This design was run with modified .lib files in place of the original ASAP7 PDK's. Gate delays, capacitances and power were changed (see the excerpt below), so these are not the results of the original ASAP7. The PDK's .lef, .gds and wire RC files are unchanged.

--- src/rtl/comm_pkg.sv ---
// Shared console command encoding, payload lengths and parser state encoding.
// CMD_FRAME_PARSER_CHECKSUM_EN adds the PS_CHECK state for the trailing XOR byte.
package comm_pkg;

    localparam logic [2:0] COMM_READ_ENABLE_MASK  = 3'd1;
    localparam logic [2:0] COMM_READ_PIN_MAP      = 3'd2;
    localparam logic [2:0] COMM_WRITE_ENABLE_MASK = 3'd3;
    localparam logic [2:0] COMM_WRITE_PIN_MAP     = 3'd4;

    typedef enum logic [1:0] {
        PS_IDLE    = 2'd0,
        PS_PAYLOAD = 2'd1,
`ifdef CMD_FRAME_PARSER_CHECKSUM_EN
        PS_CHECK   = 2'd2,
`endif
        PS_ISSUE   = 2'd3
    } parse_state_e;

    function automatic logic [2:0] comm_len(input logic [2:0] op);
        case (op)
            COMM_WRITE_ENABLE_MASK: comm_len = 3'd2;
            COMM_WRITE_PIN_MAP:     comm_len = 3'd4;
            default:                comm_len = 3'd0;
        endcase
    endfunction

    function automatic logic comm_op_ok(input logic [7:0] b);
        comm_op_ok = (b[7:3] == 5'd0) &&
                     (b[2:0] >= COMM_READ_ENABLE_MASK) &&
                     (b[2:0] <= COMM_WRITE_PIN_MAP);
    endfunction

endpackage

--- src/rtl/interbyte_timer.sv ---
// Counts idle cycles between bytes of one frame; flags the last allowed cycle.
// Cleared on every received byte, counts only while enabled.
module interbyte_timer #(
    parameter int TIMEOUT_CYCLES = 1024
) (
    input  logic clk,
    input  logic rst_n,
    input  logic i_clr,
    input  logic i_en,
    output logic o_expired
);

    localparam int CW = $clog2(TIMEOUT_CYCLES);
    localparam logic [CW-1:0] LAST = CW'(TIMEOUT_CYCLES - 1);

    logic [CW-1:0] r_cnt;

    assign o_expired = i_en && (r_cnt == LAST);

    always_ff @(posedge clk) begin
        if (!rst_n || i_clr) begin
            r_cnt <= '0;
        end else if (i_en && !o_expired) begin
            r_cnt <= r_cnt + 1'b1;
        end
    end

endmodule

--- src/rtl/cmd_frame_parser.sv ---
// Frames the uart_rx byte stream into opcode + payload commands for the executor.
// CMD_FRAME_PARSER_CHECKSUM_EN enables the trailing XOR checksum byte.
module cmd_frame_parser
    import comm_pkg::*;
#(
    parameter int TIMEOUT_CYCLES = 1024,
    parameter int PAYLOAD_W      = 32
) (
    input  logic                 clk,
    input  logic                 rst_n,
    input  logic                 rx_valid,
    input  logic [7:0]           rx_byte,
    output logic                 cmd_valid,
    input  logic                 cmd_ready,
    output logic [2:0]           cmd_op,
    output logic [PAYLOAD_W-1:0] cmd_payload,
    output logic                 err_unknown,
    output logic                 err_timeout,
    output logic                 err_overrun,
    output logic                 err_checksum
);

`ifdef CMD_FRAME_PARSER_CHECKSUM_EN
    localparam parse_state_e DONE_ST = PS_CHECK;
`else
    localparam parse_state_e DONE_ST = PS_ISSUE;
`endif

    parse_state_e         r_state, w_state_nxt;
    logic [2:0]           r_op, w_op_nxt;
    logic [PAYLOAD_W-1:0] r_payload, w_payload_nxt;
    logic [2:0]           r_cnt, w_cnt_nxt;
    logic                 r_unk, w_unk_nxt;
    logic                 r_tmo, w_tmo_nxt;
    logic                 r_ovr, w_ovr_nxt;
    logic                 w_tmr_en;
    logic                 w_expired;
`ifdef CMD_FRAME_PARSER_CHECKSUM_EN
    logic [7:0]           r_csum, w_csum_nxt;
    logic                 r_chk, w_chk_nxt;
`endif

`ifdef CMD_FRAME_PARSER_CHECKSUM_EN
    assign w_tmr_en = (r_state == PS_PAYLOAD) || (r_state == PS_CHECK);
`else
    assign w_tmr_en = (r_state == PS_PAYLOAD);
`endif

    interbyte_timer #(
        .TIMEOUT_CYCLES(TIMEOUT_CYCLES)
    ) u_timer (
        .clk      (clk),
        .rst_n    (rst_n),
        .i_clr    (rx_valid),
        .i_en     (w_tmr_en),
        .o_expired(w_expired)
    );

    always_comb begin
        w_state_nxt   = r_state;
        w_op_nxt      = r_op;
        w_payload_nxt = r_payload;
        w_cnt_nxt     = r_cnt;
        w_unk_nxt     = 1'b0;
        w_tmo_nxt     = 1'b0;
        w_ovr_nxt     = 1'b0;
`ifdef CMD_FRAME_PARSER_CHECKSUM_EN
        w_csum_nxt    = r_csum;
        w_chk_nxt     = 1'b0;
`endif
        unique case (r_state)
            PS_IDLE: begin
                if (rx_valid && comm_op_ok(rx_byte)) begin
                    w_op_nxt      = rx_byte[2:0];
                    w_payload_nxt = '0;
                    w_cnt_nxt     = comm_len(rx_byte[2:0]);
`ifdef CMD_FRAME_PARSER_CHECKSUM_EN
                    w_csum_nxt    = rx_byte;
`endif
                    w_state_nxt   = (w_cnt_nxt == 3'd0) ? DONE_ST : PS_PAYLOAD;
                end else if (rx_valid) begin
                    w_unk_nxt = 1'b1;
                end
            end
            PS_PAYLOAD: begin
                // a byte on the expiry cycle still counts as on time
                if (rx_valid) begin
                    w_payload_nxt = {r_payload[PAYLOAD_W-9:0], rx_byte};
                    w_cnt_nxt     = r_cnt - 3'd1;
`ifdef CMD_FRAME_PARSER_CHECKSUM_EN
                    w_csum_nxt    = r_csum ^ rx_byte;
`endif
                    if (r_cnt == 3'd1) w_state_nxt = DONE_ST;
                end else if (w_expired) begin
                    w_tmo_nxt   = 1'b1;
                    w_state_nxt = PS_IDLE;
                end
            end
`ifdef CMD_FRAME_PARSER_CHECKSUM_EN
            PS_CHECK: begin
                if (rx_valid) begin
                    w_chk_nxt   = (rx_byte != r_csum);
                    w_state_nxt = (rx_byte == r_csum) ? PS_ISSUE : PS_IDLE;
                end else if (w_expired) begin
                    w_tmo_nxt   = 1'b1;
                    w_state_nxt = PS_IDLE;
                end
            end
`endif
            PS_ISSUE: begin
                w_ovr_nxt = rx_valid;
                if (cmd_ready) w_state_nxt = PS_IDLE;
            end
            default: w_state_nxt = PS_IDLE;
        endcase
    end

    always_ff @(posedge clk) begin
        if (!rst_n) begin
            r_state   <= PS_IDLE;
            r_op      <= '0;
            r_payload <= '0;
            r_cnt     <= '0;
            r_unk     <= 1'b0;
            r_tmo     <= 1'b0;
            r_ovr     <= 1'b0;
`ifdef CMD_FRAME_PARSER_CHECKSUM_EN
            r_csum    <= '0;
            r_chk     <= 1'b0;
`endif
        end else begin
            r_state   <= w_state_nxt;
            r_op      <= w_op_nxt;
            r_payload <= w_payload_nxt;
            r_cnt     <= w_cnt_nxt;
            r_unk     <= w_unk_nxt;
            r_tmo     <= w_tmo_nxt;
            r_ovr     <= w_ovr_nxt;
`ifdef CMD_FRAME_PARSER_CHECKSUM_EN
            r_csum    <= w_csum_nxt;
            r_chk     <= w_chk_nxt;
`endif
        end
    end

    assign cmd_valid   = (r_state == PS_ISSUE);
    assign cmd_op      = r_op;
    assign cmd_payload = r_payload;
    assign err_unknown = r_unk;
    assign err_timeout = r_tmo;
    assign err_overrun = r_ovr;
`ifdef CMD_FRAME_PARSER_CHECKSUM_EN
    assign err_checksum = r_chk;
`else
    assign err_checksum = 1'b0;
`endif

endmodule

--- config.mk ---
export PLATFORM = asap7
export DESIGN_NAME = cmd_frame_parser
export DESIGN_NICKNAME = d
export VERILOG_FILES = /design/src/rtl/comm_pkg.sv /design/src/rtl/interbyte_timer.sv /design/src/rtl/cmd_frame_parser.sv
export SDC_FILE = /design/constraint.sdc
export NUM_CORES = 1
export LEC_CHECK = 0
export BC_NLDM_LIB_FILES = /design/modified/asap7sc7p5t_AO_RVT_FF_nldm_211120.lib /design/modified/asap7sc7p5t_INVBUF_RVT_FF_nldm_220122.lib /design/modified/asap7sc7p5t_OA_RVT_FF_nldm_211120.lib /design/modified/asap7sc7p5t_SIMPLE_RVT_FF_nldm_211120.lib /design/modified/asap7sc7p5t_SEQ_RVT_FF_nldm_220123.lib
export BUFFER_PORTS_ARGS = -buffer_cell BUFx4_ASAP7_75t_R
export CORE_MARGIN = 1.5
export CORE_UTILIZATION = 45
export CORNER = BC
export CTS_CLUSTER_DIAMETER = 5
export DETAILED_ROUTE_END_ITERATION = 6
export PLACE_DENSITY = 0.68
export SYNTH_ARGS = -nofsm -noshare
export SYNTH_HDL_FRONTEND = slang
export SYNTH_SLANG_ARGS = --single-unit
export TNS_END_PERCENT = 100
--- constraint.sdc ---
# times in ps, capacitances in fF
create_clock -name clk -period 420 [get_ports clk]
set_input_delay 63 -clock clk [delete_from_list [all_inputs] [get_ports clk]]
set_output_delay 63 -clock clk [all_outputs]
set_load 1 [all_outputs]
--- asap7_excerpts/config.mk ---
# From asap7/config.mk (excerpt)
# A value set with ?= is a default, which the design's own settings replace.
export DONT_USE_CELLS          = *x1p*_ASAP7* *xp*_ASAP7*
export DONT_USE_CELLS          += SDF* ICG*
export PLACE_DENSITY ?= 0.60
export MIN_ROUTING_LAYER       ?= M2
export MIN_CLK_ROUTING_LAYER   ?= M4
export MAX_ROUTING_LAYER       ?= M7
--- asap7_excerpts/tech.lef ---
# From asap7/lef/asap7_tech_1x_201209.lef (excerpt)
LAYER M2
  TYPE ROUTING ;
  DIRECTION HORIZONTAL ;
  WIDTH 0.018 ;
  PITCH 0.045 0.036 ;
END M2
LAYER M3
  TYPE ROUTING ;
  DIRECTION VERTICAL ;
  PITCH 0.036 ;
  WIDTH 0.018 ;
END M3
LAYER M4
  TYPE ROUTING ;
  DIRECTION HORIZONTAL ;
  PITCH 0.048 ;
  WIDTH 0.024 ;
END M4
LAYER M5
  TYPE ROUTING ;
  DIRECTION VERTICAL ;
  PITCH 0.048 ;
  WIDTH 0.024 ;
END M5
LAYER M6
  TYPE ROUTING ;
  DIRECTION HORIZONTAL ;
  PITCH 0.064 ;
  WIDTH 0.032 ;
END M6
LAYER M7
  TYPE ROUTING ;
  DIRECTION VERTICAL ;
  PITCH 0.064 ;
  WIDTH 0.032 ;
  TYPE ROUTING ;
  DIRECTION VERTICAL ;
END M7
# From asap7/lef/asap7sc7p5t_28_R_1x_220121a.lef (excerpt)
SITE asap7sc7p5t
  CLASS CORE ;
  SIZE 0.054 BY 0.270 ;
END asap7sc7p5t
--- asap7_excerpts/setRC.tcl ---
# From asap7/setRC.tcl (excerpt)
# kohm/um and fF/um, for estimates until the routed wires are extracted.
set_layer_rc -layer M2 -resistance 4.62311E-02 -capacitance 1.84542E-01
set_layer_rc -layer M3 -resistance 3.63251E-02 -capacitance 1.53955E-01
set_layer_rc -layer M4 -resistance 2.03083E-02 -capacitance 1.89434E-01
set_layer_rc -layer M5 -resistance 1.93005E-02 -capacitance 1.71593E-01
set_layer_rc -layer M6 -resistance 1.18619E-02 -capacitance 1.76146E-01
set_layer_rc -layer M7 -resistance 1.25311E-02 -capacitance 1.47030E-01
set_wire_rc -signal -resistance 3.23151E-02 -capacitance 1.73323E-01
set_wire_rc -clock -resistance 5.13971E-02 -capacitance 1.44549E-01
--- asap7_excerpts/modified/cells.lib ---
/* modified .lib (not the original values) */
/* Excerpt of the modified library that the flow read. Cells: for some kinds of gate, the type with
   the most instances after synthesis of the first run. It also covers part of the worst setup path
   after layout of the first run. Some of that path's arcs have their delay table, with only the
   index points near the path's slews and loads. The other tables are samples, cut to their first
   index points. All files have the units and conditions of the first. Everything else is left out.
   */
/* /design/modified/asap7sc7p5t_AO_RVT_FF_nldm_211120.lib (modified) */
library (asap7sc7p5t_AO_RVT_FF_nldm_211120) {
  delay_model : table_lookup;
  capacitive_load_unit (1,ff);
  leakage_power_unit : "1pW";
  time_unit : "1ps";
  voltage_unit : "1V";
  input_threshold_pct_fall : 50;
  input_threshold_pct_rise : 50;
  nom_voltage : 0.77;
  output_threshold_pct_fall : 50;
  output_threshold_pct_rise : 50;
  slew_lower_threshold_pct_fall : 10;
  slew_lower_threshold_pct_rise : 10;
  slew_upper_threshold_pct_fall : 90;
  slew_upper_threshold_pct_rise : 90;
  lu_table_template (delay_template_7x7_x1) {
    variable_1 : input_net_transition;
    variable_2 : total_output_net_capacitance;
  }
  cell (AO21x1_ASAP7_75t_R) {
    area : 0.08748;
    leakage_power () {
      value : 143.526;
    }
    pin (Y) {
      direction : output;
      function : "(A1 * A2) + (B)";
    }
    pin (A1) {
      direction : input;
      capacitance : 0.620008;
      rise_capacitance : 0.620008;
      fall_capacitance : 0.611597;
    }
    pin (A2) {
      direction : input;
      capacitance : 0.634173;
      rise_capacitance : 0.634173;
      fall_capacitance : 0.634001;
    }
    pin (B) {
      direction : input;
      capacitance : 0.634463;
      rise_capacitance : 0.626818;
      fall_capacitance : 0.634463;
    }
  }
  cell (AO21x2_ASAP7_75t_R) {
    area : 0.10206;
    pin (Y) {
      direction : output;
      function : "(A1 * A2) + (B)";
      timing () {
        related_pin : "A2";
        timing_sense : positive_unate;
        timing_type : combinational;
        cell_rise (delay_template_7x7_x1) {
          index_1 ("20, 40, 80");
          index_2 ("1.44, 2.88");
          values ( \
            "36.0545, 40.7924", \
            "43.1298, 47.9438", \
            "52.2164, 57.158" \
          );
        }
      }
    }
    pin (A1) {
      direction : input;
      capacitance : 0.619635;
      rise_capacitance : 0.619635;
      fall_capacitance : 0.612907;
    }
    pin (A2) {
      direction : input;
      capacitance : 0.635558;
      rise_capacitance : 0.635482;
      fall_capacitance : 0.635558;
    }
    pin (B) {
      direction : input;
      capacitance : 0.635811;
      rise_capacitance : 0.628616;
      fall_capacitance : 0.635811;
    }
  }
}
/* /design/modified/asap7sc7p5t_INVBUF_RVT_FF_nldm_220122.lib (modified) */
library (asap7sc7p5t_INVBUF_RVT_FF_nldm_211120) {
  lu_table_template (delay_template_7x7_x1) {
    variable_1 : input_net_transition;
    variable_2 : total_output_net_capacitance;
  }
  cell (BUFx2_ASAP7_75t_R) {
    area : 0.0729;
    leakage_power () {
      value : 73.062;
    }
    pin (Y) {
      direction : output;
      function : "A";
    }
    pin (A) {
      direction : input;
      capacitance : 0.496256;
      rise_capacitance : 0.496256;
      fall_capacitance : 0.495967;
    }
  }
  cell (BUFx6f_ASAP7_75t_R) {
    area : 0.1458;
    pin (Y) {
      direction : output;
      function : "A";
      timing () {
        related_pin : "A";
        timing_sense : positive_unate;
        timing_type : combinational;
        cell_rise (delay_template_7x7_x1) {
          index_1 ("10, 20");
          index_2 ("46.08, 92.16");
          values ( \
            "33.5072, 54.5669", \
            "36.1548, 57.1111" \
          );
        }
      }
    }
    pin (A) {
      direction : input;
      capacitance : 1.14652;
      rise_capacitance : 1.14652;
      fall_capacitance : 1.14347;
    }
  }
  cell (INVx1_ASAP7_75t_R) {
    area : 0.04374;
    leakage_power () {
      value : 47.6197;
    }
    pin (Y) {
      direction : output;
      function : "!A";
      timing () {
        related_pin : "A";
        timing_sense : negative_unate;
        timing_type : combinational;
        cell_rise (delay_template_7x7_x1) {
          index_1 ("5, 10");
          index_2 ("0.72, 1.44");
          values ( \
            "6.12619, 8.45559", \
            "7.86955, 10.4392" \
          );
        }
      }
    }
    pin (A) {
      direction : input;
      capacitance : 0.704227;
      rise_capacitance : 0.704188;
      fall_capacitance : 0.704227;
    }
  }
}
/* /design/modified/asap7sc7p5t_OA_RVT_FF_nldm_211120.lib (modified) */
library (asap7sc7p5t_OA_RVT_FF_nldm_211120) {
  lu_table_template (delay_template_7x7_x1) {
    variable_1 : input_net_transition;
    variable_2 : total_output_net_capacitance;
  }
  power_lut_template (power_template_7x7_x1) {
    variable_1 : input_transition_time;
    variable_2 : total_output_net_capacitance;
  }
  cell (OA21x2_ASAP7_75t_R) {
    area : 0.10206;
    leakage_power () {
      value : 156.279;
    }
    pin (Y) {
      direction : output;
      function : "(A1 * B) + (A2 * B)";
      timing () {
        related_pin : "A2";
        timing_sense : positive_unate;
        timing_type : combinational;
        cell_rise (delay_template_7x7_x1) {
          index_1 ("5, 10, 20");
          index_2 ("1.44, 2.88");
          values ( \
            "19.9307, 23.2573", \
            "21.7363, 25.0624", \
            "25.3076, 28.6251" \
          );
        }
      }
      internal_power () {
        related_pin : "B";
        when : "(!A1 * A2)";
        rise_power (power_template_7x7_x1) {
          index_1 ("5, 10, 20");
          index_2 ("1.44, 2.88, 5.76");
          values ( \
            "0.141504, 0.148052, 0.15535", \
            "0.137659, 0.143773, 0.151458", \
            "0.134559, 0.138934, 0.141629" \
          );
        }
      }
    }
    pin (A1) {
      direction : input;
      capacitance : 0.593623;
      rise_capacitance : 0.585715;
      fall_capacitance : 0.593623;
    }
    pin (A2) {
      direction : input;
      capacitance : 0.62255;
      rise_capacitance : 0.62255;
      fall_capacitance : 0.622484;
    }
    pin (B) {
      direction : input;
      capacitance : 0.610868;
      rise_capacitance : 0.610868;
      fall_capacitance : 0.604082;
    }
  }
}
/* /design/modified/asap7sc7p5t_SIMPLE_RVT_FF_nldm_211120.lib (modified) */
library (asap7sc7p5t_SIMPLE_RVT_FF_nldm_250407) {
  lu_table_template (delay_template_7x7) {
    variable_1 : input_net_transition;
    variable_2 : total_output_net_capacitance;
  }
  power_lut_template (power_template_7x7) {
    variable_1 : input_transition_time;
    variable_2 : total_output_net_capacitance;
  }
  cell (AND2x2_ASAP7_75t_R) {
    area : 0.08748;
    pin (Y) {
      direction : output;
      function : "(A * B)";
      timing () {
        related_pin : "B";
        timing_sense : positive_unate;
        timing_type : combinational;
        cell_rise (delay_template_7x7) {
          index_1 ("40, 80");
          index_2 ("1.44, 2.88, 5.76");
          values ( \
            "43.512, 48.5094, 57.1385", \
            "52.5025, 57.5915, 66.2854" \
          );
        }
      }
    }
    pin (A) {
      direction : input;
      capacitance : 0.520285;
      rise_capacitance : 0.520285;
      fall_capacitance : 0.509897;
    }
    pin (B) {
      direction : input;
      capacitance : 0.53085;
      rise_capacitance : 0.530048;
      fall_capacitance : 0.53085;
    }
  }
  cell (AND3x1_ASAP7_75t_R) {
    area : 0.08748;
    cell_leakage_power : 69.6409;
    leakage_power () {
      value : 69.6409;
    }
    pin (Y) {
      direction : output;
      function : "(A * B * C)";
      timing () {
        related_pin : "C";
        timing_sense : positive_unate;
        timing_type : combinational;
        cell_rise (delay_template_7x7) {
          index_1 ("40, 80, 160");
          index_2 ("0.72, 1.44, 2.88");
          values ( \
            "40.6302, 45.8867, 54.79", \
            "45.8728, 51.2665, 60.2412", \
            "52.9555, 58.731, 68.1249" \
          );
        }
      }
      internal_power () {
        related_pin : "C";
        rise_power (power_template_7x7) {
          index_1 ("5, 10, 20");
          index_2 ("0.72, 1.44, 2.88");
          values ( \
            "0.26073, 0.26781, 0.276355", \
            "0.253042, 0.260046, 0.268617", \
            "0.245909, 0.250491, 0.258126" \
          );
        }
      }
    }
    pin (A) {
      direction : input;
      capacitance : 0.601056;
      rise_capacitance : 0.600228;
      fall_capacitance : 0.601056;
    }
    pin (B) {
      direction : input;
      capacitance : 0.563451;
      rise_capacitance : 0.563451;
      fall_capacitance : 0.553174;
    }
    pin (C) {
      direction : input;
      capacitance : 0.593784;
      rise_capacitance : 0.593784;
      fall_capacitance : 0.5828;
    }
  }
  cell (NAND2x1_ASAP7_75t_R) {
    area : 0.08748;
    cell_leakage_power : 113.916;
    leakage_power () {
      value : 113.916;
    }
    pin (Y) {
      direction : output;
      function : "(!A) + (!B)";
      timing () {
        related_pin : "A";
        timing_sense : negative_unate;
        timing_type : combinational;
        cell_rise (delay_template_7x7) {
          index_1 ("5, 10");
          index_2 ("0.72, 1.44");
          values ( \
            "12.2528, 15.4164", \
            "14.8425, 18.025" \
          );
        }
      }
    }
    pin (A) {
      direction : input;
      capacitance : 0.949502;
      rise_capacitance : 0.949502;
      fall_capacitance : 0.919873;
    }
    pin (B) {
      direction : input;
      capacitance : 0.950884;
      rise_capacitance : 0.949467;
      fall_capacitance : 0.950884;
    }
  }
  cell (NOR2x1_ASAP7_75t_R) {
    area : 0.08748;
    cell_leakage_power : 65.5982;
    leakage_power () {
      value : 65.5982;
    }
    pin (Y) {
      direction : output;
      function : "(!A * !B)";
      timing () {
        related_pin : "A";
        timing_sense : negative_unate;
        timing_type : combinational;
        cell_rise (delay_template_7x7) {
          index_1 ("5, 10");
          index_2 ("0.72, 1.44");
          values ( \
            "10.7085, 13.6899", \
            "12.632, 15.7086" \
          );
        }
      }
    }
    pin (A) {
      direction : input;
      capacitance : 0.926024;
      rise_capacitance : 0.894838;
      fall_capacitance : 0.926024;
    }
    pin (B) {
      direction : input;
      capacitance : 0.938561;
      rise_capacitance : 0.938561;
      fall_capacitance : 0.936895;
    }
  }
  cell (OR3x1_ASAP7_75t_R) {
    area : 0.08748;
    cell_leakage_power : 131.052;
    leakage_power () {
      value : 131.052;
    }
    pin (Y) {
      direction : output;
      function : "(A) + (B) + (C)";
      timing () {
        related_pin : "A";
        timing_sense : positive_unate;
        timing_type : combinational;
        cell_rise (delay_template_7x7) {
          index_1 ("5, 10, 20");
          index_2 ("0.72, 1.44");
          values ( \
            "17.6744, 21.357", \
            "20.1642, 23.8515", \
            "23.5651, 27.3054" \
          );
        }
      }
    }
    pin (A) {
      direction : input;
      capacitance : 0.725601;
      rise_capacitance : 0.725601;
      fall_capacitance : 0.724238;
    }
    pin (B) {
      direction : input;
      capacitance : 0.680638;
      rise_capacitance : 0.667621;
      fall_capacitance : 0.680638;
    }
    pin (C) {
      direction : input;
      capacitance : 0.717357;
      rise_capacitance : 0.702811;
      fall_capacitance : 0.717357;
    }
  }
  cell (TIELOx1_ASAP7_75t_R) {
    area : 0.04374;
    cell_leakage_power : 1.40981;
    leakage_power () {
      value : 1.40981;
    }
    pin (L) {
      direction : output;
      function : "0";
    }
  }
  cell (XNOR2x2_ASAP7_75t_R) {
    area : 0.16038;
    cell_leakage_power : 154.365;
    leakage_power () {
      value : 154.365;
    }
    pin (Y) {
      direction : output;
      function : "(A * B) + (!A * !B)";
      timing () {
        related_pin : "A";
        timing_sense : non_unate;
        timing_type : combinational;
        cell_rise (delay_template_7x7) {
          index_1 ("5, 10");
          index_2 ("1.44, 2.88");
          values ( \
            "23.4309, 25.9931", \
            "24.7365, 27.3048" \
          );
        }
      }
    }
    pin (A) {
      direction : input;
      capacitance : 0.909082;
      rise_capacitance : 0.903697;
      fall_capacitance : 0.909082;
    }
    pin (B) {
      direction : input;
      capacitance : 0.852046;
      rise_capacitance : 0.852046;
      fall_capacitance : 0.771302;
    }
  }
}
/* /design/modified/asap7sc7p5t_SEQ_RVT_FF_nldm_220123.lib (modified) */
library (asap7sc7p5t_SEQ_RVT_FF_nldm_220123) {
  lu_table_template (delay_template_7x7) {
    variable_1 : input_net_transition;
    variable_2 : total_output_net_capacitance;
  }
  power_lut_template (passive_power_template_7x1) {
    variable_1 : input_transition_time;
  }
  cell (DFFHQNx1_ASAP7_75t_R) {
    area : 0.2916;
    leakage_power () {
      value : 217.005;
    }
    pin (QN) {
      direction : output;
      function : "IQN";
      timing () {
        related_pin : "CLK";
        timing_sense : non_unate;
        timing_type : rising_edge;
        cell_rise (delay_template_7x7) {
          index_1 ("10, 20, 40, 80");
          index_2 ("5.76, 11.52");
          values ( \
            "71.3005, 92.7021", \
            "74.757, 96.1394", \
            "79.7269, 101.109", \
            "86.194, 107.562" \
          );
        }
      }
    }
    pin (CLK) {
      direction : input;
      capacitance : 0.615972;
      rise_capacitance : 0.61059;
      fall_capacitance : 0.615972;
      internal_power () {
        when : "(!D * !QN)";
        fall_power (passive_power_template_7x1) {
          index_1 ("5, 10");
          values ( \
            "0.788333, 0.78197" \
          );
        }
      }
    }
    pin (D) {
      direction : input;
      capacitance : 0.733193;
      rise_capacitance : 0.733193;
      fall_capacitance : 0.730722;
    }
    ff (IQN,IQNN) {
      clocked_on : "CLK";
      next_state : "!D";
    }
  }
}
The following results are with the modified .lib, not the original.
======== Yosys cells after proc, flatten, opt, wreduce, memory -nomap -nowiden ========
Index checks and enable logic that the tools add are counted.
storage, ports and cells
  register bits after elaboration ......... 53
  bits in latches ......................... 0
  RAM bits ................................ 0
  ROM bits ................................ 0
  input bits .............................. 12
  output and inout bits ................... 40
  logic and storage cells ................. 62
  memories ................................ 0
cells by class
  add/sub/neg operators ................... 2
  $mul .................................... 0
  divide/modulo/power cells ............... 0
  order comparisons ....................... 2
  equality and inequality tests ........... 11
  shifts and indexed selects .............. 0
  multiplexer cells ....................... 18
  bitwise logic cells ..................... 3
  reduce and logical (&&, ||, !) cells .... 18
operators by type and width
  kind                                                                    number
  32-bit two-way mux                                                      2
  32-bit one-hot mux with 2 select lines                                  1
  2-bit two-way mux                                                       6
  3-bit two-way mux                                                       4
  3-bit one-hot mux with 2 select lines                                   2
  10-bit by 1-bit adder with 10-bit output (second input constant)        1
  10-bit == test (second input constant)                                  1
  3-bit != test (second input constant)                                   2
  2-bit one-hot mux with 3 select lines                                   1
  3-bit OR reduction                                                      2
  1-bit logical AND                                                       5
  5-bit logical NOT                                                       1
  2-bit != test (second input constant)                                   2
  2-bit AND reduction                                                     2
  4-bit AND reduction                                                     1
  3-bit by 1-bit == test with 1-bit output (second input constant)        1
  3-bit by 2-bit == test with 1-bit output (second input constant)        1
  3-bit == test (second input constant)                                   1
  3-bit by 1-bit >= comparator with 1-bit output (second input constant)  1
  3-bit <= comparator (second input constant)                             1
  3-bit logical NOT                                                       1
  1-bit inverter                                                          3
  3-bit AND reduction                                                     1
  3-bit by 1-bit subtractor with 3-bit output (second input constant)     1
  other kinds (8)                                                         10

======== Longest topological paths before layout ========
Gate-level depths: netlist of the first run.
  depth after elaboration ................. 10
  mapped depth ............................ 9
  depth with buffers taken out ............ 5

======== By module ========
Synthesis of the first run repeated with hierarchy kept, for this count alone.
second synthesis, totals
  cells, all modules ...................... 310
  area total of the unflattened synthesis .. 36.785 um^2
modules (own cells, without submodules)
  module            times used  cells an instance  area each (um^2)  seq. area each (um^2)
  cmd_frame_parser  1           253                29.597            12.539
  interbyte_timer   1           57                 7.188             2.916

======== Least setup slack after synthesis of the first run ========
No wires, ideal clock.
  kind .................................... register to register
  start point ............................. reg u_timer.r_cnt[8]
  end point ............................... reg r_state[1]
  setup time .............................. 20.5 ps
  arrival ................................. 298.2 ps
  data required time ...................... 399.5 ps
  slack ................................... 101.3 ps
  stages on the path, launching flop included .. 6
  path buffers ............................ 0
  clock period less this slack ............ 318.7 ps
  cell sequence ........................... DFFHQNx1 -> OR4x1 -> OR3x2 -> NAND3x1 -> AND5x1 -> OA21x2
on the way
  cells in the longest elaborated chain, start to end .. 4
ends and longest elaborated chain
  what                           line                     source
  start, declared                interbyte_timer.sv:16    logic [CW-1:0] r_cnt;
  start signal, assigned         interbyte_timer.sv:24    r_cnt <= r_cnt + 1'b1;
  10-bit == test                 interbyte_timer.sv:18    assign o_expired = i_en && (r_cnt == LAST);
  1-bit logical AND              interbyte_timer.sv:18
  3-bit != test (no line)        n/a
  4-bit AND reduction (no line)  n/a
  end signal, assigned           cmd_frame_parser.sv:132  r_state <= w_state_nxt;
  end, declared                  cmd_frame_parser.sv:29   parse_state_e r_state, w_state_nxt;
Every way passes these cells.
A chain may end at the register's enable or synchronous reset.

======== Worst setup path in the final report of the first run ========
  start point ............................. reg r_state[1]
  end point ............................... reg r_payload[12] (netlist: cmd_payload[12])
on the way
  cells in the longest elaborated chain, start to end .. 3
  elaborated cells between the ends (all ways) .. 7
  those cells by class .................... 3 x eq/ne; 1 x mux; 3 x reduce/logical
ends and longest elaborated chain
  what                                                                                  line                     source
  2-bit by 1-bit == test with 1-bit output / 2-bit logical NOT (equally long branches)  cmd_frame_parser.sv:71   unique case (r_state)
  2-bit != test (no line) / 2-bit nonzero test (equally long branches)                  n/a
  3-bit AND reduction (no line)                                                         n/a
  end signal, assigned                                                                  cmd_frame_parser.sv:134  r_payload <= w_payload_nxt;
  end, declared                                                                         cmd_frame_parser.sv:31   logic [PAYLOAD_W-1:0] r_payload, w_payload_nxt;
Several ways; a longest one is shown, not always the timed one.

======== Use of the excerpt's cells after synthesis of the first run ========
instances and area
  cell              number  area of all instances (um^2)
  DFFHQNx1          53      15.455
  INVx1             53      2.318
  OA21x2            39      3.980
  AND3x1            37      3.237
  NOR2x1            33      2.887
  AND2x2            17      1.487
  BUFx2             12      0.875
  NAND2x1           9       0.787
  AO21x1            7       0.612
  XNOR2x2           4       0.642
  OR3x1             4       0.350
  TIELOx1           1       0.044
  other types (17)  41      4.738
  all cells         310     37.412

======== Slew, load and delay along the final worst setup path of the first run ========
Extracted parasitics: loads include the wires, and delays are computed at the effective capacitance, not at the whole load.
launch
  kind .................................... register to register
  clock arrival at the launching flip-flop .. 43.9 ps
arcs
  cell      pins       edges         wire delay to the input (ps)  slew at the input (ps)  output load (fF)  cell delay (ps)
  DFFHQNx1  CLK to QN  rise to rise  0.0                           38.5                    7.26              84.5
  AND2x2    B to Y     rise to rise  1.0                           69.8                    1.80              51.4
  AND5x2    C to Y     rise to rise  0.2                           21.5                    4.07              67.9
  AO21x2    A2 to Y    rise to rise  0.1                           38.8                    1.17              41.8
  BUFx6f    A to Y     rise to rise  0.0                           16.0                    48.07             29.4
  AND3x1    C to Y     rise to rise  15.9                          74.9                    0.76              45.5
  OA21x2    A2 to Y    rise to rise  0.1                           19.8                    0.83              23.8
at the end point
  arrival ................................. 405.6 ps
  data required time ...................... 451.6 ps
  slack ................................... 46.0 ps

The following results are with the modified .lib, not the original.
==> impl_metrics.yaml, run 1 <==
synthesis:
  synth_ff_type: "DFFHQNx1"
  seq_area_frac_synth_pct: 41.31
  synth_common_cells: "53 x DFFHQNx1, 53 x INVx1, 39 x OA21x2"
  yosysTopAreaCellShare_pct: 41.31
  syn_area_um2: 37.41
  yosysWarnings: 1
  yosys.cell_types.count: 29
  syn_nets: 322
  synth_seq_cells: 53
  yosys.area.top_type: "DFFHQNx1"
  syn_avg_cell_area_um2: 0.1207
  synthTopCellsByArea: "DFFHQNx1 41%, OA21x2 11%, AND3x1 8.7%"
  async_flop_share_pct: 0
  synthesis.instances: 310
worst_setup_path:
  cp_cell_sequence: "AND2x2 -> AND5x2 -> AO21x2 -> BUFx6f -> AND3x1 -> OA21x2"
  required_ps: 452
  ff2ff_setup_slack_ps: 46
  rr_startpoint: "r_state[1]"
  r2r_cells: 6
  cpLargestDelayFamily: "simple AND/OR/NAND/NOR gates"
  worstSetupPathType: "flop to flop"
  critical_path_buf_inv_count: 1
  crit-reg2reg-capture: "cmd_payload[12]"
  path_max_fanout: 54
  worst_setup_path_start_kind: "flop"
  slowest_delay_ps: 85
  arrival_ps: 406
  critical_path.endpoint_type: "flop"
  crit_slowest_cell: "DFFHQNx1"
place:
  dp_hpwl_um: 471.9
  port_buffers: 50
  gp_congestion: 0.5164
power:
  power_uw: 317.9
  peakVddDrop_mv: 2.071
  leakagePower_nw: 37.59
  p_per_area_mw_per_mm2: 7234
routing:
  wl_m3_um: 277
  drtAntennaViolNets: 0
  wl_m2_um: 295
  firstDrtPassIters: 2
  dr_total_vias: 2524
  wl_um: 655
  drc_errors: 0
  dr_wl_m4_um: 66
  wl_per_cell_um: 1.571
  viasPerCell: 6.053
  drtIter0Drc: 84
min_path:
  hold_depth: 2
  whs_endpoint: "err_overrun"
  min_path_type: "input port to flop"
  worstHoldStart: "rx_valid"
global_route:
  gr-total-overflow: 0
  grt_usage_pct: 5.503
  grt_pass1_wl_mm: 1.084
  grt_pass1_vias: 2303
  grt_max_degree: 55
layout:
  diodes: 0
  num-fill-cells: 444
  final_nets: 362
  drive_gt1_share_pct: 39.32
  area_delta_synth_final_pct: 17.46
timing:
  fin_tns_setup_ps: 0
  worst_slew_pin_slew_ps: 98.75
  layout_min_cycle_time_ps: 374.0
  finClkSkew_ps: 4.465
  period_share_pct: 89.04
  fmax_mhz: 2674
  grt_setup_unrepaired: "no"
  slew_headroom_pct: 69.14
  drv_slew: 0
  setup_viol: 0
  hold_viol_final: 0
clock_network:
  post-cts-setup-buffers: 0
  cts-buffers-inserted: 5
  cts_resized: 0
  path_clk_slew_ps: 39
  clk_latency_ps: 44
  hold_buffers: 0
  h-tree-depth: 2
  clockBufferDepth: 2
  cts_root_buf: "BUFx2"
  cts_tree: "done"
  clkSinkCount: 53
floorplanning:
  core_um2: 80.83
  fp.dieW_um: 12.12
  floorplan.initialDensity_pct: 46.28
  io_pins: 52
  die_h_um: 12.12
  rows: 33
  dieArea_um2: 146.8
run:
  drv_cap: 0
run_status:
  outcome: "completed"
[worst max path at each step]
stage	slack, ps	start	endpoint	cells after the start
2_1_floorplan	101	u_timer.r_cnt[8]	r_state[1]	5
3_3_place_gp	68	r_state[1]	cmd_payload[27]	6
4_1_cts	58	r_state[1]	cmd_payload[12]	6
5_1_grt	38	r_state[1]	cmd_payload[15]	6
3_5_place_dp	60	r_state[1]	cmd_payload[12]	6
6_report	46	r_state[1]	cmd_payload[12]	6
[worst reg2reg max path, stage by stage, from the launching register on]
cell	delay [ps]
DFFHQNx1	85
AND2x2	52
AND5x2	68
AO21x2	42
BUFx6f	29
AND3x1	61
OA21x2	24
[cell type report]
type	instances	area (µm²)	area share (%)
tie cells	1	0.04374	0.09954
multi-input cells	183	17.98	40.91
well taps	66	1.925	4.380
clock inverters	1	0.08748	0.1991
flip-flops and latches	53	15.45	35.17
inverters	53	2.318	5.275
clock buffers	7	0.7144	1.626
repair buffers	53	5.424	12.34
[report_power, final]
part           switching (mW)  leakage, nW  internal [mW]
Clock                  0.0669        0.552         0.0309
Sequential           0.000312         12.6          0.205
Combinational         0.00941         24.4        0.00521
Total                  0.0767         37.6          0.241
[through the flow]
| stage | hold slack, ps | instances | worst slack, ps | cell area [µm²] | util (%) |
|---|---|---|---|---|---|
| global placement | 72.32 | 409 | 67.54 | 43.14 | 53.37 |
| finish | 45.24 | 417 | 46.03 | 43.94 | 54.37 |
| global route | 44.10 | 417 | 38.43 | 43.94 | 54.37 |
| CTS | 44.10 | 417 | 58.11 | 43.94 | 54.37 |
| detailed placement | 73.58 | 409 | 60.15 | 43.14 | 53.37 |
| floorplan | 70.12 | 310 | 101.3 | 37.41 | - |
[sequential cells by signal, indices dropped and copies added (netlist names)]
register / flops
err_overrun: 1
err_unknown: 1
cmd_op: 3
u_timer.r_cnt: 10
err_timeout: 1
cmd_payload: 32
r_cnt: 3
r_state: 2
[placed cells by master, fill, tap and decap left out, types with 4 or more instances in the layout]
cell / netlist / layout
INVx1: 53 / 53
XNOR2x2: 4 / 4
OA211x2: 6 / 6
AND3x1: 37 / 37
BUFx2: 12 / 5
AND2x2: 17 / 17
NOR2x1: 33 / 33
OR3x1: 4 / 4
NAND2x1: 9 / 9
AO21x1: 7 / 6
OA21x2: 39 / 39
AND4x1: 6 / 6
DFFHQNx1: 53 / 53
BUFx4: 0 / 50
[cells by family (layout without fill, tap and decap cells)]
logic type             after synthesis  in the layout  synth area share [%]
AND/OR/NAND/NOR                    119            119                 29.31
flip-flops                          53             53                 41.31
other                                1              1                0.1169
XOR/XNOR                             6              6                 2.572
AO/OA/AOI/OAI                       58             58                 16.13
buffers and inverters               73            114                 10.56
[layer usage]
metal / up-vias / GRT usage [%] / share of wire [%]
M2: 1310 / 13.43 / 45
M3: 119 / 9.628 / 42
M6: 0 / 0 / 0
M4: 21 / 2.258 / 10
M7: - / 0 / 0
M1: 1074 / - / -
M5: 0 / 1.661 / 2.3
Power figures use the tool's default switching activity.
==> run 2: changes to the inputs <==
- ABC_AREA: default -> 1
The following results are with the modified .lib, not the original.
==> run 2 against run 1 <==
  * Count of clock-buffer cells in the layout is 1 lower
  * Clock skew is 0.37 ps higher
  * Hold slack worse by 4.6 ps
  * Critical path depth is 3 higher
  * Routed wire length is 0.15% higher
  * First-iteration DRC count is 32% lower
  * Combinational power grew to 31 times the previous value
  * Total power grew to 2.9 times the previous value
  * Sequential power is 82% higher
  * Largest cell class unchanged
  * Highest routed layer unchanged
==> impl_metrics.yaml, run 2 <==
timing:
  finClkSkew_ps: 4.830
  grt_setup_unrepaired: "no"
  slew_headroom_pct: 60.18
  layout_min_cycle_time_ps: 345.0
  worst_slew_pin_slew_ps: 127.4
  fin_tns_setup_ps: 0
  fmax_mhz: 2898
  drv_slew: 0
  holdWs_ps: 40.66
  hold_viol_final: 0
  period_share_pct: 82.15
  setup_viol: 0
clock_network:
  clk_latency_ps: 45
  cts_tree: "done"
  clockBufferDepth: 2
  path_clk_slew_ps: 42
  cts_resized: 0
  post-cts-setup-buffers: 0
  cts-buffers-inserted: 5
  clkSinkCount: 53
  h-tree-depth: 2
  hold_buffers: 0
  cts_root_buf: "BUFx2"
routing:
  wl_m2_um: 279
  firstDrtPassIters: 2
  drtAntennaViolNets: 0
  wl_um: 656
  dr_total_vias: 2527
  viasPerCell: 5.616
  dr_wl_m4_um: 66
  wl_per_cell_um: 1.458
  wl_m3_um: 293
  drc_errors: 0
  drtIter0Drc: 57
global_route:
  grt_pass1_wl_mm: 1.091
  grt_pass1_vias: 2424
  grt_max_degree: 29
  gr-total-overflow: 0
  grt_usage_pct: 5.364
layout:
  final_cell_mix: "70 x INVx1, 53 x NOR2x1, 53 x DFFHQNx1, 50 x BUFx4, 36 x OA21x2"
  multiInputGateArea_um2: 19.14
  num-fill-cells: 462
  final_util_pct: 53.98
  diodes: 0
  layout_commonest_cell: "INVx1"
  ff_latch_area_um2: 15.45
  largest_register_ffs: 32
  final_nets: 393
  drive_gt1_share_pct: 29.84
  fin_area_um2: 46.03
  area_delta_synth_final_pct: 17.27
synthesis:
  async_flop_share_pct: 0
  synthTopCellsByArea: "DFFHQNx1 39%, NOR2x1 12%, OA21x2 9.4%"
  seq_area_frac_synth_pct: 39.38
  synth_seq_cells: 53
  syn_nets: 350
  synth_common_cells: "70 x INVx1, 53 x DFFHQNx1, 53 x NOR2x1"
  syn_avg_cell_area_um2: 0.1161
  yosys.area.top_type: "DFFHQNx1"
  synth_ff_type: "DFFHQNx1"
  yosysWarnings: 1
  yosys.cell_types.count: 24
  synthesis.instances: 338
  yosysMostFrequentCell: "INVx1"
  syn_area_um2: 39.25
  yosysTopAreaCellShare_pct: 39.38
min_path:
  min_path_type: "input port to flop"
worst_setup_path:
  worst_setup_path_start_kind: "flop"
  arrival_ps: 391
  cpLargestDelayFamily: "simple AND/OR/NAND/NOR gates"
  critical_path.endpoint_type: "flop"
  cp_cell_sequence: "NOR2x2 -> NAND2x2 -> NOR2x2 -> NAND2x2 -> OAI21x1 -> INVx3 -> NAND2x1 -> NAND2x1 -> NOR2x2"
  path_max_fanout: 11
  crit_slowest_cell: "DFFHQNx1"
  critical_path_buf_inv_count: 1
  slowest_delay_ps: 79
  crit_top_cell: "NOR2x2"
  worstSetupPathType: "flop to flop"
  required_ps: 466
place:
  postPlaceCellArea_um2: 45.24
  dp_hpwl_um: 499
  port_buffers: 50
  gp_congestion: 0.5195
floorplanning:
  rows: 34
  io_pins: 52
  core_um2: 85.26
  die_h_um: 12.34
  fp.dieW_um: 12.34
  dieArea_um2: 152.3
  floorplan.initialDensity_pct: 46.03
power:
  power_uw: 920.4
  peakVddDrop_mv: 5.209
  leakagePower_nw: 35.51
  p_per_area_mw_per_mm2: 20000
run:
  drv_cap: 0
run_status:
  outcome: "completed"
==> run 2: power by group <==
group          total [mW]  switching [mW]  leakage [nW]  internal (mW)
Combinational       0.446           0.245          22.4          0.202
Clock              0.0997          0.0716         0.589         0.0281
Sequential          0.374          0.0487          12.5          0.325
==> run 2: stage by stage <==
stage / std cells / setup slack [ps]
4_1_cts: 450 / 73.15
2_1_floorplan: 338 / 154.3
3_3_place_gp: 442 / 70.57
6_report: 450 / 74.96
5_1_grt: 450 / 54.27
3_5_place_dp: 442 / 67.29
==> run 2: worst min-delay path: stages <==
cell	delay (ps)
BUFx4	18
OAI21x1	12
AOI21x1	12
==> run 2: layout make-up <==
type,count,share of cell area (%)
Clock buffer,6,1.299
Sequential cell,53,33.58
Timing Repair Buffer,53,11.66
Tie cell,1,0.09503
Tap cell,68,4.308
Clock inverter,2,0.4118
Inverter,73,7.064
Multi-Input combinational cell,194,41.59
==> run 2: worst paths after layout <==
| path | start | to | slack [ps] | depth (start not counted) |
|---|---|---|---|---|
| setup / recovery | u_timer.r_cnt[0] | u_timer.r_cnt[1] | 75 | 9 |
| hold / removal | rx_byte[1] | cmd_op[1] | 41 | 3 |
| setup reg to reg | u_timer.r_cnt[0] | u_timer.r_cnt[1] | 75 | 9 |
| hold reg to reg | cmd_op[1] | cmd_op[1] | 60 | 1 |
==> run 2: cells by family (layout without fill, tap and decap cells) <==
group	count (synthesis)	after routing	share of synthesized area [%]
AO/OA/AOI/OAI	93	93	24.15
XOR/XNOR	2	2	0.8172
flip-flops	53	53	39.38
buffers and inverters	90	134	11.74
AND/OR/NAND/NOR	99	99	23.81
other	1	1	0.1114
==> run 2: routing by layer <==
metal  vias to the layer above  GRT usage (%)  share of wire (%)
M1                        1114              -                  -
M2                        1279          12.21                 43
M3                         111          10.02                 45
M4                          23          2.370                 10
M5                           0          1.653                2.4
M6                           0              0                  0
M7                           -              0                  0
